File: src/rtl/ucode_pkg.sv
// Shared definitions for the constant-pool index sequencer: state encoding,
// word geometry and the bound-check helper used when UCODE_CPIDX_BNDCHK_EN is set.
package ucode_pkg;

    typedef enum logic [1:0] {
        ST_IDLE = 2'd0,
        ST_REQ0 = 2'd1,
        ST_REQ1 = 2'd2,
        ST_DONE = 2'd3
    } cp_state_e;

    localparam int unsigned CP_WORD_SHIFT = 2;
    localparam logic [31:0] CP_WORD_BYTES = 32'd4;

    // Last entry touched must lie below the pool length; 17 bits so index+1 cannot wrap.
    function automatic logic cp_oob_check(input logic [15:0] index,
                                          input logic [15:0] len,
                                          input logic        wide);
        logic [16:0] last_entry;
        last_entry = {1'b0, index} + {16'd0, wide};
        return (last_entry >= {1'b0, len});
    endfunction

endpackage

File: src/rtl/ucode_cp_addr_gen.sv
// Constant-pool address generator: word-0 and word-1 byte addresses of an entry,
// both wrapping modulo 2^32.
module ucode_cp_addr_gen
    import ucode_pkg::*;
(
    input  logic [31:0] i_base,
    input  logic [15:0] i_index,
    output logic [31:0] o_addr0,
    output logic [31:0] o_addr1
);

    logic [31:0] w_offset;

    assign w_offset = {16'd0, i_index} << CP_WORD_SHIFT;
    assign o_addr0  = i_base + w_offset;
    assign o_addr1  = o_addr0 + CP_WORD_BYTES;

endmodule

File: src/rtl/ucode_cpidx_seq.sv
// Constant-pool fetch sequencer: one- or two-word entry reads through the data cache.
// Optional bound check against cp_len is compiled in with UCODE_CPIDX_BNDCHK_EN.
module ucode_cpidx_seq
    import ucode_pkg::*;
(
    input  logic        clk,
    input  logic        reset,
    input  logic [7:0]  index_byte1_e,
    input  logic [7:0]  index_byte2_e,
    input  logic        start_e,
    input  logic        wide_e,
    input  logic        iu_hold_e,
    input  logic [31:0] cp_base,
`ifdef UCODE_CPIDX_BNDCHK_EN
    input  logic [15:0] cp_len,
    output logic        cp_oob,
`endif
    output logic        dc_req,
    output logic [31:0] dc_addr,
    input  logic        dc_ack,
    input  logic [31:0] dc_data,
    output logic [31:0] cp_data0,
    output logic [31:0] cp_data1,
    output logic        cp_valid,
    output logic        busy
);

    cp_state_e   r_state;
    cp_state_e   w_next_state;
    logic [15:0] r_index;
    logic        r_wide;
    logic [31:0] r_base;
    logic [31:0] r_data0;
    logic [31:0] r_data1;
    logic [15:0] w_index_in;
    logic        w_accept;
    logic        w_oob_hit;
    logic        w_cap0;
    logic        w_cap1;
    logic [31:0] w_addr0;
    logic [31:0] w_addr1;

    assign w_index_in = {index_byte1_e, index_byte2_e};
    assign w_accept   = (r_state == ST_IDLE) && start_e && !iu_hold_e;

`ifdef UCODE_CPIDX_BNDCHK_EN
    logic r_oob;

    assign w_oob_hit = cp_oob_check(w_index_in, cp_len, wide_e);
    assign cp_oob    = r_oob;

    // Out-of-bounds flag: set or cleared by every accepted start.
    always_ff @(posedge clk or posedge reset) begin
        if (reset) begin
            r_oob <= 1'b0;
        end else if (w_accept) begin
            r_oob <= w_oob_hit;
        end
    end
`else
    assign w_oob_hit = 1'b0;
`endif

    ucode_cp_addr_gen u_addr_gen (
        .i_base  (r_base),
        .i_index (r_index),
        .o_addr0 (w_addr0),
        .o_addr1 (w_addr1)
    );

    // State register.
    always_ff @(posedge clk or posedge reset) begin
        if (reset) begin
            r_state <= ST_IDLE;
        end else begin
            r_state <= w_next_state;
        end
    end

    // Next-state decode and capture strobes; acks count only while requesting.
    always_comb begin
        w_next_state = r_state;
        w_cap0       = 1'b0;
        w_cap1       = 1'b0;
        case (r_state)
            ST_IDLE: begin
                if (w_accept) begin
                    w_next_state = w_oob_hit ? ST_DONE : ST_REQ0;
                end else begin
                    w_next_state = ST_IDLE;
                end
            end
            ST_REQ0: begin
                if (dc_ack) begin
                    w_cap0       = 1'b1;
                    w_next_state = r_wide ? ST_REQ1 : ST_DONE;
                end else begin
                    w_next_state = ST_REQ0;
                end
            end
            ST_REQ1: begin
                if (dc_ack) begin
                    w_cap1       = 1'b1;
                    w_next_state = ST_DONE;
                end else begin
                    w_next_state = ST_REQ1;
                end
            end
            ST_DONE: begin
                if (!iu_hold_e) begin
                    w_next_state = ST_IDLE;
                end else begin
                    w_next_state = ST_DONE;
                end
            end
            default: begin
                w_next_state = ST_IDLE;
            end
        endcase
    end

    // Request latches and entry data; a rejected (out-of-bounds) entry reads as zero.
    always_ff @(posedge clk or posedge reset) begin
        if (reset) begin
            r_index <= 16'd0;
            r_wide  <= 1'b0;
            r_base  <= 32'd0;
            r_data0 <= 32'd0;
            r_data1 <= 32'd0;
        end else if (w_accept) begin
            r_index <= w_index_in;
            r_wide  <= wide_e;
            r_base  <= cp_base;
            if (w_oob_hit) begin
                r_data0 <= 32'd0;
                r_data1 <= 32'd0;
            end else if (!wide_e) begin
                r_data1 <= 32'd0;
            end
        end else if (w_cap0) begin
            r_data0 <= dc_data;
        end else if (w_cap1) begin
            r_data1 <= dc_data;
        end
    end

    // Outputs decode purely from registered state and latched request fields.
    always_comb begin
        dc_req   = 1'b0;
        dc_addr  = 32'd0;
        cp_valid = 1'b0;
        busy     = 1'b1;
        case (r_state)
            ST_IDLE: begin
                busy = 1'b0;
            end
            ST_REQ0: begin
                dc_req  = 1'b1;
                dc_addr = w_addr0;
            end
            ST_REQ1: begin
                dc_req  = 1'b1;
                dc_addr = w_addr1;
            end
            ST_DONE: begin
                cp_valid = 1'b1;
            end
            default: begin
                busy = 1'b0;
            end
        endcase
    end

    assign cp_data0 = r_data0;
    assign cp_data1 = r_data1;

endmodule

File: config.mk
export PLATFORM = ihp-sg13g2
export DESIGN_NAME = ucode_cpidx_seq
export DESIGN_NICKNAME = d
export VERILOG_FILES = /design/src/rtl/ucode_pkg.sv /design/src/rtl/ucode_cp_addr_gen.sv /design/src/rtl/ucode_cpidx_seq.sv
export SDC_FILE = /design/constraint.sdc
export NUM_CORES = 1
export LEC_CHECK = 0
export ABC_AREA = 0
export BUFFER_PORTS_ARGS = -buffer_cell sg13g2_buf_2
export CAP_MARGIN = 40
export CORE_MARGIN = 17
export CORE_UTILIZATION = 50
export DETAILED_ROUTE_END_ITERATION = 8
export GPL_ROUTABILITY_DRIVEN = 0
export PLACE_DENSITY = 0.9
export SYNTH_ARGS = -nofsm -noshare
export SYNTH_HDL_FRONTEND = slang
export SYNTH_HIERARCHICAL = 1
export SYNTH_SLANG_ARGS = --single-unit
File: constraint.sdc
create_clock -name clk -period 2.62 [get_ports clk]
set_clock_uncertainty 0.1 [all_clocks]
set_input_delay 0.393 -clock clk [delete_from_list [all_inputs] [get_ports clk]]
set_output_delay 0.393 -clock clk [all_outputs]
set_load 0.01 [all_outputs]
==> results of run 1 <==
-- cell type report --
cell class	instances	area (um^2)	share of cell area [%]
flip-flops and latches	115	5641	34.00
clock inverters	13	70.76	0.4265
repair buffers	353	2988	18.01
inverters	51	281.2	1.695
clock buffers	49	1504	9.065
multi-input cells	521	6107	36.81
-- kinds of logic after synthesis --
| logic type | Yosys count | synth area share (%) |
|---|---|---|
| simple gates | 204 | 14.40 |
| flops | 115 | 45.52 |
| buf+inv | 98 | 5.835 |
| xor+xnor | 69 | 8.093 |
| compound gates | 165 | 13.82 |
| mux | 83 | 12.33 |
-- flip-flops by register name, summed over array words and instances (netlist names) --
name      count
cp_data0     32
r_index      16
r_state       2
r_wide        1
cp_data1     32
r_base       32
-- critical path, delay by kind of cell (launching register included) --
| kind | cells | cell delay [ps] |
|---|---|---|
| compound gates | 7 | 1130 |
| flops | 1 | 180 |
| xor+xnor | 1 | 120 |
| simple gates | 4 | 520 |
| buf+inv | 4 | 380 |
-- layout by cell type (no fill, tap or decap), types with 5 or more instances in the layout --
cell	n
inv_1	62
dfrbpq_1	111
a21o_1	8
o21ai_1	56
buf_8	36
buf_16	16
or2_1	9
nor2b_1	40
nor2_2	5
xnor2_1	44
mux2_1	82
xor2_1	25
nor3_1	6
a21oi_1	19
buf_1	142
nor2_1	26
and2_1	16
nor4_2	7
nand2_1	59
buf_2	208
nand4_1	6
a22oi_1	67
a221oi_1	10
nand3_1	13
-- per-layer routing --
metal | routed length [um] | part of all wire, %
Metal2 | 15550 | 52
Metal3 | 12690 | 42
Metal4 | 1623 | 5.4
Metal5 | 1 | 0.0033
-- what timing repair did --
| action | in CTS | in global routing |
|---|---|---|
| endpoints found under the setup margin | 21 | 25 |
| gates resized for setup | 20 | 11 |
| pin swaps | 20 | 26 |
| hold buffers | 0 | 0 |
| setup buffers | 30 | 17 |
-- metrics by stage --
step | setup WS (ps) | TNS, ps | hold slack, ps | cell area [um^2] | std cells
finish | -579.9 | -9815 | 111.0 | 16590 | 1102
global route | -771.2 | -14540 | 56.58 | 16590 | 1102
CTS | -469.2 | -7509 | 98.26 | 16450 | 1087
detailed placement | -167.1 | -1328 | 203.7 | 14550 | 995
global placement | -74.83 | -421.7 | 194.1 | 14550 | 995
floorplan | -70.62 | -107.3 | 198.2 | 12400 | 734
-- worst min-delay path by stage --
stage | end | slack [ps] | depth (start not counted)
global route | r_base[20] | 60 | 2
CTS | cp_data0[4] | 100 | 2
global placement | cp_data1[4] | 190 | 2
floorplan | r_base[7] | 200 | 1
finish | r_base[0] | 110 | 2
detailed placement | cp_data1[8] | 200 | 2
==> results.py, run 1 <==
metrics = {
    "floorplanning": {
        "die-area_um2": 36610,
        "io_pins": 185,
        "die_y_um": 191.3,
        "nWellTaps": 0,
        "start_util_pct": 50.88,
        "rows": 41,
        "die_w_um": 191.3,
        "core_area_um2": 24330,
    },
    "job": {
        "maxCapViolCount": 0,
    },
    "run_status": {
        "outcome": "finished, violations left",
        "violations": "max-fanout violations, negative setup slack",
    },
    "routing": {
        "post-route-drc-count": 0,
        "drt_iter0_drc": 475,
        "wire_per_inst_um": 27.10,
        "ant_nets": 0,
        "viasPerCell": 6.131,
        "via_count": 6756,
        "drt_wl_total_um": 29870,
        "drtPass1Iterations": 5,
    },
    "yosys": {
        "syn_area_um2": 12380,
        "synth_top_area_cell": "dfrbpq_1",
        "synthFlopType": "dfrbpq_1",
        "synth_seq_area_share_pct": 45.52,
        "synth_top_area_share_pct": 45.52,
        "synth_seq_cells": 115,
        "yosysMostFrequentCell": "dfrbpq_1",
        "synth.distinct_cells": 33,
        "avgSynthCellArea_um2": 16.86,
        "synth_area_leaders": "dfrbpq_1, mux2_1, a22oi_1",
        "synth_cells": 734,
        "synth_common_cells": "dfrbpq_1, mux2_1, a22oi_1, nand2_1, o21ai_1",
        "synth_nets": 820,
        "ys_warn_count": 4,
    },
    "worst_setup_path": {
        "critical_path.max_fanout": 8,
        "worstSetupPathType": "flip-flop to output port",
        "end_kind": "output port",
        "r2r_cells": 6,
        "critPathArrivalTime_ps": 2710,
        "slowest_delay_ps": 250,
        "crit_chain": "a21o_1, a21oi_2, o21ai_1, a21o_2, a221oi_1, nor2_1, a221oi_1, nand4_1, buf_2, nor4_2, buf_8, nand4_1, xnor2_1, a22oi_1, inv_1, buf_2",
        "endpoint": "dc_addr[25]",
        "start_kind": "flip-flop",
        "cp_slowest_cell": "a221oi_1",
        "rrSetupSlack_ps": 900,
        "timing.critical_path.from": "r_base[2]",
        "r2r-start": "r_state[0]",
        "cp.required_ps": 2130,
        "timing.rr.end": "r_base[17]",
    },
    "clock_network": {
        "cts_buffers": 49,
        "cts_tree": "done",
        "clk_pin_slew_ps": 30,
        "root_buffer": "buf_8",
        "cts_sinks": 115,
        "clockBufferDepth": 3,
        "cts_max_level": 5,
        "clock_latency_ps": 370,
    },
    "global_routing": {
        "grt_pass1_wl_um": 45070,
        "antenna_found_initial": 0,
        "grt_pass1_vias": 6624,
        "grt_max_degree": 17,
        "top_usage_layer": "Metal2",
        "grt_use_metal2_pct": 27.65,
        "gr-usage-metal3_pct": 15.97,
        "grt_util_metal4_pct": 0.2553,
        "track_usage_pct": 10.64,
        "overflow": 0,
    },
    "sta": {
        "slew_headroom_pct": 81.69,
        "drv_slew": 0,
        "fmax_mhz": 312.5,
        "setup_viol": 24,
        "hold_viol_final": 0,
        "fin_crit_ps": 3200,
        "finalCritPeriodShare_pct": 122.1,
        "setup_ws_ps": -579.9,
        "worst_slew_pin_slew_ps": 459.0,
        "rsz0062_at_grt": "yes",
        "drv_fanout": 1,
    },
    "final_layout": {
        "n_antenna_cell": 0,
        "final_nets": 1177,
        "n_fill_cell": 1100,
        "fin_util_pct": 68.21,
        "drive_gt1_share_pct": 25.95,
        "area_growth_pct": 34.05,
    },
    "placed_design": {
        "hpwl_um": 22050,
        "portBuffers": 184,
    },
    "hold_path": {
        "worstHoldStart": "cp_base[0]",
        "hold_class": "input pin to flip-flop",
    },
}
Power of run 1 is left out: the tool's default activity adds up to more than one toggle a clock period on the data nets, which glitch-free logic cannot reach.
==> run 2, diff against run 1 <==
--- a/config.mk
+++ b/config.mk
@@ -13,6 +13,7 @@
 export DETAILED_ROUTE_END_ITERATION = 8
 export GPL_ROUTABILITY_DRIVEN = 0
 export PLACE_DENSITY = 0.9
+export SETUP_SLACK_MARGIN = 0.4
 export SYNTH_ARGS = -nofsm -noshare
 export SYNTH_HDL_FRONTEND = slang
 export SYNTH_HIERARCHICAL = 1
==> run 2 against run 1 <==
- the run still ends with max-fanout violations, negative setup slack unresolved
- die area is the same
- fmax down 1.6%
- core utilization grew 0.060 points
- register-to-register slack improved by 60 ps
- flip-flop and latch count stayed put
- first-iteration DRC count rose by 10%
- wire length rose by 3.0%
- setup slack got worse by 50 ps
- via count rose by 0.71%
- critical path depth rose by 2
- design area is essentially flat
- non-clock buffer count decreased by 3
==> results.py, run 2 (synthesis results as in run 1) <==
metrics = {
    "placed_design": {
        "portBuffers": 184,
        "hpwl_um": 22140,
    },
    "sta": {
        "setup_viol": 24,
        "drv_fanout": 1,
        "holdWs_ps": 115.4,
        "finalCritPeriodShare_pct": 124.1,
        "fmax_mhz": 307.7,
        "hold_viol_final": 0,
        "slew_headroom_pct": 86.76,
        "fin_crit_ps": 3250,
        "rsz0062_at_grt": "yes",
        "drv_slew": 0,
        "worst_slew_pin_slew_ps": 332.0,
        "setup_ws_ps": -630.3,
    },
    "routing": {
        "drtPass1Iterations": 4,
        "drt_wl_total_um": 30780,
        "viasPerCell": 6.191,
        "via_count": 6804,
        "post-route-drc-count": 0,
        "metal3_length_um": 12420,
        "wire_per_inst_um": 28.00,
        "dr_wl_metal4_um": 1811,
        "drt_iter0_drc": 524,
        "metal2_length_um": 16550,
        "ant_nets": 0,
    },
    "clock_network": {
        "cts_max_level": 5,
        "cts_tree": "done",
        "clk_pin_slew_ps": 20,
        "cts_sinks": 115,
        "root_buffer": "buf_8",
        "clockBufferDepth": 3,
        "cts_hold_buf": 0,
        "cts_buffers": 49,
        "clock_latency_ps": 370,
    },
    "power_and_ir_drop": {
        "leakage_nw": 632.9,
        "total_power_mw": 11.80,
        "power.density_nw_per_um2": 710.3,
        "peakVddDrop_v": 0.008790,
    },
    "worst_setup_path": {
        "worstSetupPathType": "flip-flop to output port",
        "critical_path.max_fanout": 5,
        "end_kind": "output port",
        "critPathArrivalTime_ps": 2760,
        "cp.required_ps": 2130,
        "start_kind": "flip-flop",
    },
    "hold_path": {
        "hold_class": "input pin to flip-flop",
    },
    "global_routing": {
        "grt_pass1_wl_um": 46270,
        "grt_pass1_vias": 6663,
        "grt_max_degree": 17,
        "antenna_found_initial": 0,
        "track_usage_pct": 11.00,
        "overflow": 0,
    },
    "floorplanning": {
        "io_pins": 185,
        "die_w_um": 191.3,
        "die_y_um": 191.3,
        "start_util_pct": 50.88,
        "nWellTaps": 0,
        "rows": 41,
        "core_area_um2": 24330,
        "die-area_um2": 36610,
    },
    "final_layout": {
        "area_growth_pct": 34.17,
        "n_fill_cell": 1086,
        "drive_gt1_share_pct": 25.84,
        "layout_common_cells": "buf_2, buf_1, dfrbpq_1, mux2_1, a22oi_1",
        "mostFrequentLayoutCell": "buf_2",
        "n_antenna_cell": 0,
        "final_nets": 1174,
    },
    "run_status": {
        "violations": "max-fanout violations, negative setup slack",
        "outcome": "finished, violations left",
    },
    "job": {
        "maxCapViolCount": 0,
    },
}
-- run 2: path summary, 6_finish.rpt --
check                           depth (start not counted)  slack, ps      endpoint             start
worst max-delay path                                   18       -630   dc_addr[23]        r_index[3]
worst min-delay path                                    2        120    r_index[5]  index_byte2_e[5]
worst max register to register                          6        960    r_base[12]        r_state[1]
worst min register to register                          2        210  cp_data1[16]      cp_data1[16]
max in group asynchronous                               5       1520   r_index[10]             reset
min in group asynchronous                               2        180  cp_data0[16]             reset
-- run 2: per-layer routing --
metal	vias up	GRT usage (%)	part of all wire, %
Metal2	3139	28.88	54
Metal5	-	0	0
Metal3	301	15.93	40
Metal1	3364	-	-
Metal4	0	0.7295	5.9
-- run 2: layout make-up --
| class | instances | area (um^2) | area share [%] |
|---|---|---|---|
| multi-input combinational | 521 | 6102 | 36.74 |
| sequential | 115 | 5643 | 33.98 |
| timing repair buffer | 350 | 3008 | 18.11 |
| clock buffer | 49 | 1504 | 9.057 |
| inverter | 51 | 279.4 | 1.683 |
| clock inverter | 13 | 70.76 | 0.4261 |
-- run 2: repair_timing --
item                                    4_1_cts  5_1_grt
setup buffers                                23       15
gates resized for setup                      16       19
endpoints found under the setup margin       25       28
pin swaps                                    26       26
-- run 2: per-stage QoR --
step / setup slack, ps / cells / setup TNS (ps) / utilization, % / instance area [um^2]
5_1_grt: -832.6 / 1099 / -14600 / 68.27 / 16610
3_3_place_gp: -30.31 / 999 / -142.6 / 59.92 / 14580
3_5_place_dp: -168.4 / 999 / -1435 / 59.92 / 14580
6_report: -630.3 / 1099 / -9258 / 68.27 / 16610
2_1_floorplan: -68.03 / 734 / -136.8 / - / 12400
4_1_cts: -502.3 / 1084 / -7631 / 67.40 / 16390
-- run 2: critical path, cell delays in order (launching register included) --
cell	delay (ps)
dfrbpq_2	210
nor2_1	60
or2_1	130
o21ai_1	230
a21o_1	200
buf_1	80
a221oi_1	70
buf_2	120
o21ai_1	150
xnor2_1	160
nand2_2	100
buf_2	100
nor4_2	130
buf_2	140
buf_1	90
xor2_1	130
a22oi_1	120
inv_1	60
buf_2	90
-- run 2: where the power goes --
group / internal, mW / switching, mW
combinational: 2.47 / 2.70
clock: 1.82 / 0.732
sequential: 3.56 / 0.511
No activity file was read; power rests on OpenSTA's default activity.
==> run 3, diff against run 2 <==
--- a/config.mk
+++ b/config.mk
@@ -12,9 +12,11 @@
 export CORE_UTILIZATION = 50
 export DETAILED_ROUTE_END_ITERATION = 8
 export GPL_ROUTABILITY_DRIVEN = 0
+export GPL_TIMING_DRIVEN = 0
 export PLACE_DENSITY = 0.9
 export SETUP_SLACK_MARGIN = 0.4
 export SYNTH_ARGS = -nofsm -noshare
 export SYNTH_HDL_FRONTEND = slang
 export SYNTH_HIERARCHICAL = 1
 export SYNTH_SLANG_ARGS = --single-unit
+export TNS_END_PERCENT = 5
==> run 3 against run 2 <==
- the run still ends with max-fanout violations, negative setup slack unresolved
- register-to-register slack got worse by 180 ps
- wire length is 4.5% higher
- flip-flop and latch count is the same
- clock power hardly changed
- design area up 0.25%
- sequential share of layout area down 0.063 points
- non-clock buffer count down 1
==> results.py, run 3 (synthesis results as in run 1) <==
metrics = {
    "final_layout": {
        "fin_util_pct": 68.44,
        "final_cells": 1098,
        "final_nets": 1173,
        "mostFrequentLayoutCell": "buf_2",
        "n_antenna_cell": 0,
        "drive_gt1_share_pct": 27.41,
        "layout_common_cells": "buf_2, buf_1, dfrbpq_1, mux2_1, a22oi_1",
        "area_growth_pct": 34.51,
        "n_fill_cell": 1116,
    },
    "clock_network": {
        "cts_sinks": 115,
        "cts_tree": "done",
        "clk_pin_slew_ps": 20,
        "cts_buffers": 49,
        "cts_max_level": 5,
        "clockBufferDepth": 3,
        "cts_hold_buf": 0,
        "clock_latency_ps": 360,
        "root_buffer": "buf_8",
    },
    "power_and_ir_drop": {
        "leakage_nw": 619.8,
        "switching_share_pct": 33.54,
        "internal_power_mw": 7.788,
        "p_sw_mw": 3.931,
        "peakVddDrop_v": 0.01351,
        "p_clk_share_pct": 21.8,
        "power.density_nw_per_um2": 704.0,
        "combPwrFrac_pct": 43.3,
        "power_frac_seq_pct": 34.9,
    },
    "floorplanning": {
        "io_pins": 185,
        "die_w_um": 191.3,
        "die-area_um2": 36610,
        "start_util_pct": 50.88,
        "core_area_um2": 24330,
        "die_y_um": 191.3,
        "nWellTaps": 0,
        "rows": 41,
    },
    "routing": {
        "via_count": 6747,
        "drt_iter0_drc": 493,
        "viasPerCell": 6.145,
        "drtPass1Iterations": 5,
        "drt_wl_total_um": 32150,
        "post-route-drc-count": 0,
        "ant_nets": 0,
        "wire_per_inst_um": 29.28,
    },
    "sta": {
        "finalCritPeriodShare_pct": 134.2,
        "setup_ws_ps": -897.0,
        "fin_crit_ps": 3517,
        "worst_slew_pin_slew_ps": 323.3,
        "slew_headroom_pct": 87.11,
        "setup_viol": 25,
        "hold_viol_final": 0,
        "setup_tns_ps": -13260,
        "drv_fanout": 1,
        "rsz0062_at_grt": "yes",
        "drv_slew": 0,
        "holdWs_ps": 122.9,
        "fmax_mhz": 284.3,
    },
    "global_routing": {
        "overflow": 0,
        "grt_pass1_vias": 6680,
        "track_usage_pct": 11.54,
        "grt_pass1_wl_um": 48110,
        "antenna_found_initial": 0,
        "grt_max_degree": 17,
    },
    "run_status": {
        "outcome": "finished, violations left",
        "violations": "max-fanout violations, negative setup slack",
    },
    "worst_setup_path": {
        "slowest_delay_ps": 280,
        "timing.rr.end": "r_base[6]",
        "path_common_cell": "buf_1",
        "cp_slowest_cell": "a221oi_1",
        "r2r_cells": 10,
        "rrSetupSlack_ps": 780,
        "r2r-start": "r_state[1]",
        "worstSetupPathType": "flip-flop to output port",
        "cp.required_ps": 2130,
        "start_kind": "flip-flop",
        "end_kind": "output port",
        "critical_path.max_fanout": 3,
        "critPathArrivalTime_ps": 3020,
    },
    "hold_path": {
        "worstHoldStart": "index_byte2_e[5]",
        "min_to": "r_index[5]",
        "hold_class": "input pin to flip-flop",
        "whs_path_depth": 2,
    },
    "job": {
        "maxCapViolCount": 0,
    },
    "placed_design": {
        "hpwl_um": 22890,
        "portBuffers": 184,
        "dp_cells": 977,
    },
}
## run 3: per-layer routing
layer   global-route usage, %  wire length [um]
Metal3                  16.46             13170
Metal5                      0                 0
Metal4                 0.6565              1843
Metal2                  30.72             17130
## run 3: final cells by class
cell class	count	area [um^2]	area share (%)
plain buffers	47	446.3	2.681
clock buffers	49	1504	9.034
clock inverters	13	70.76	0.4250
inverters	51	279.4	1.678
multi-input cells	521	6078	36.51
flip-flops and latches	115	5646	33.91
repair buffers	302	2624	15.76
## run 3: timing repair
action / in CTS / in global routing
setup buffers: 52 / 7
pin swaps: 36 / 11
setup endpoints to repair: 25 / 31
resized for setup: 29 / 13
gates cloned: 0 / 0
endpoints found under the hold margin: 0 / 0
## run 3: power by group through the flow
| stage | Clock [mW] | Sequential, mW | Combinational, mW |
|---|---|---|---|
| final | 2.56 | 4.09 | 5.08 |
| after global routing | 2.67 | 4.17 | 5.51 |
| after CTS | 2.57 | 4.07 | 4.85 |
| after detailed placement | 0 | 4.06 | 4.47 |
| after global placement | 0 | 4.07 | 4.17 |
| after floorplan | 0 | 4.06 | 2.90 |
## run 3: metrics by stage
stage                     setup slack [ps]  area, um^2  power, mW
after floorplan                     -88.34       12380      6.966
after global placement              -683.9       14050      8.247
after detailed placement            -722.3       14480      8.538
after CTS                           -586.8       16570      11.49
after global routing                 -1048       16650      12.35
final                               -897.0       16650      11.72
## run 3: how the worst max path moves through the flow
stage | cells after the start | startpoint | slack, ps | end
4_1_cts | 19 | r_base[7] | -590 | dc_addr[25]
2_1_floorplan | 14 | r_base[2] | -90 | dc_addr[25]
3_3_place_gp | 14 | r_base[2] | -680 | dc_addr[27]
5_1_grt | 29 | r_base[2] | -1050 | dc_addr[6]
6_report | 29 | r_base[2] | -900 | dc_addr[6]
3_5_place_dp | 16 | r_base[7] | -720 | dc_addr[27]
## run 3: worst max-delay path: cells and delay by family (launching register included)
kind | cells | cell delay (ps)
flip-flops | 1 | 180
buffers and inverters | 22 | 1620
XOR/XNOR | 1 | 110
AO/OA/AOI/OAI | 5 | 680
AND/OR/NAND/NOR | 1 | 70
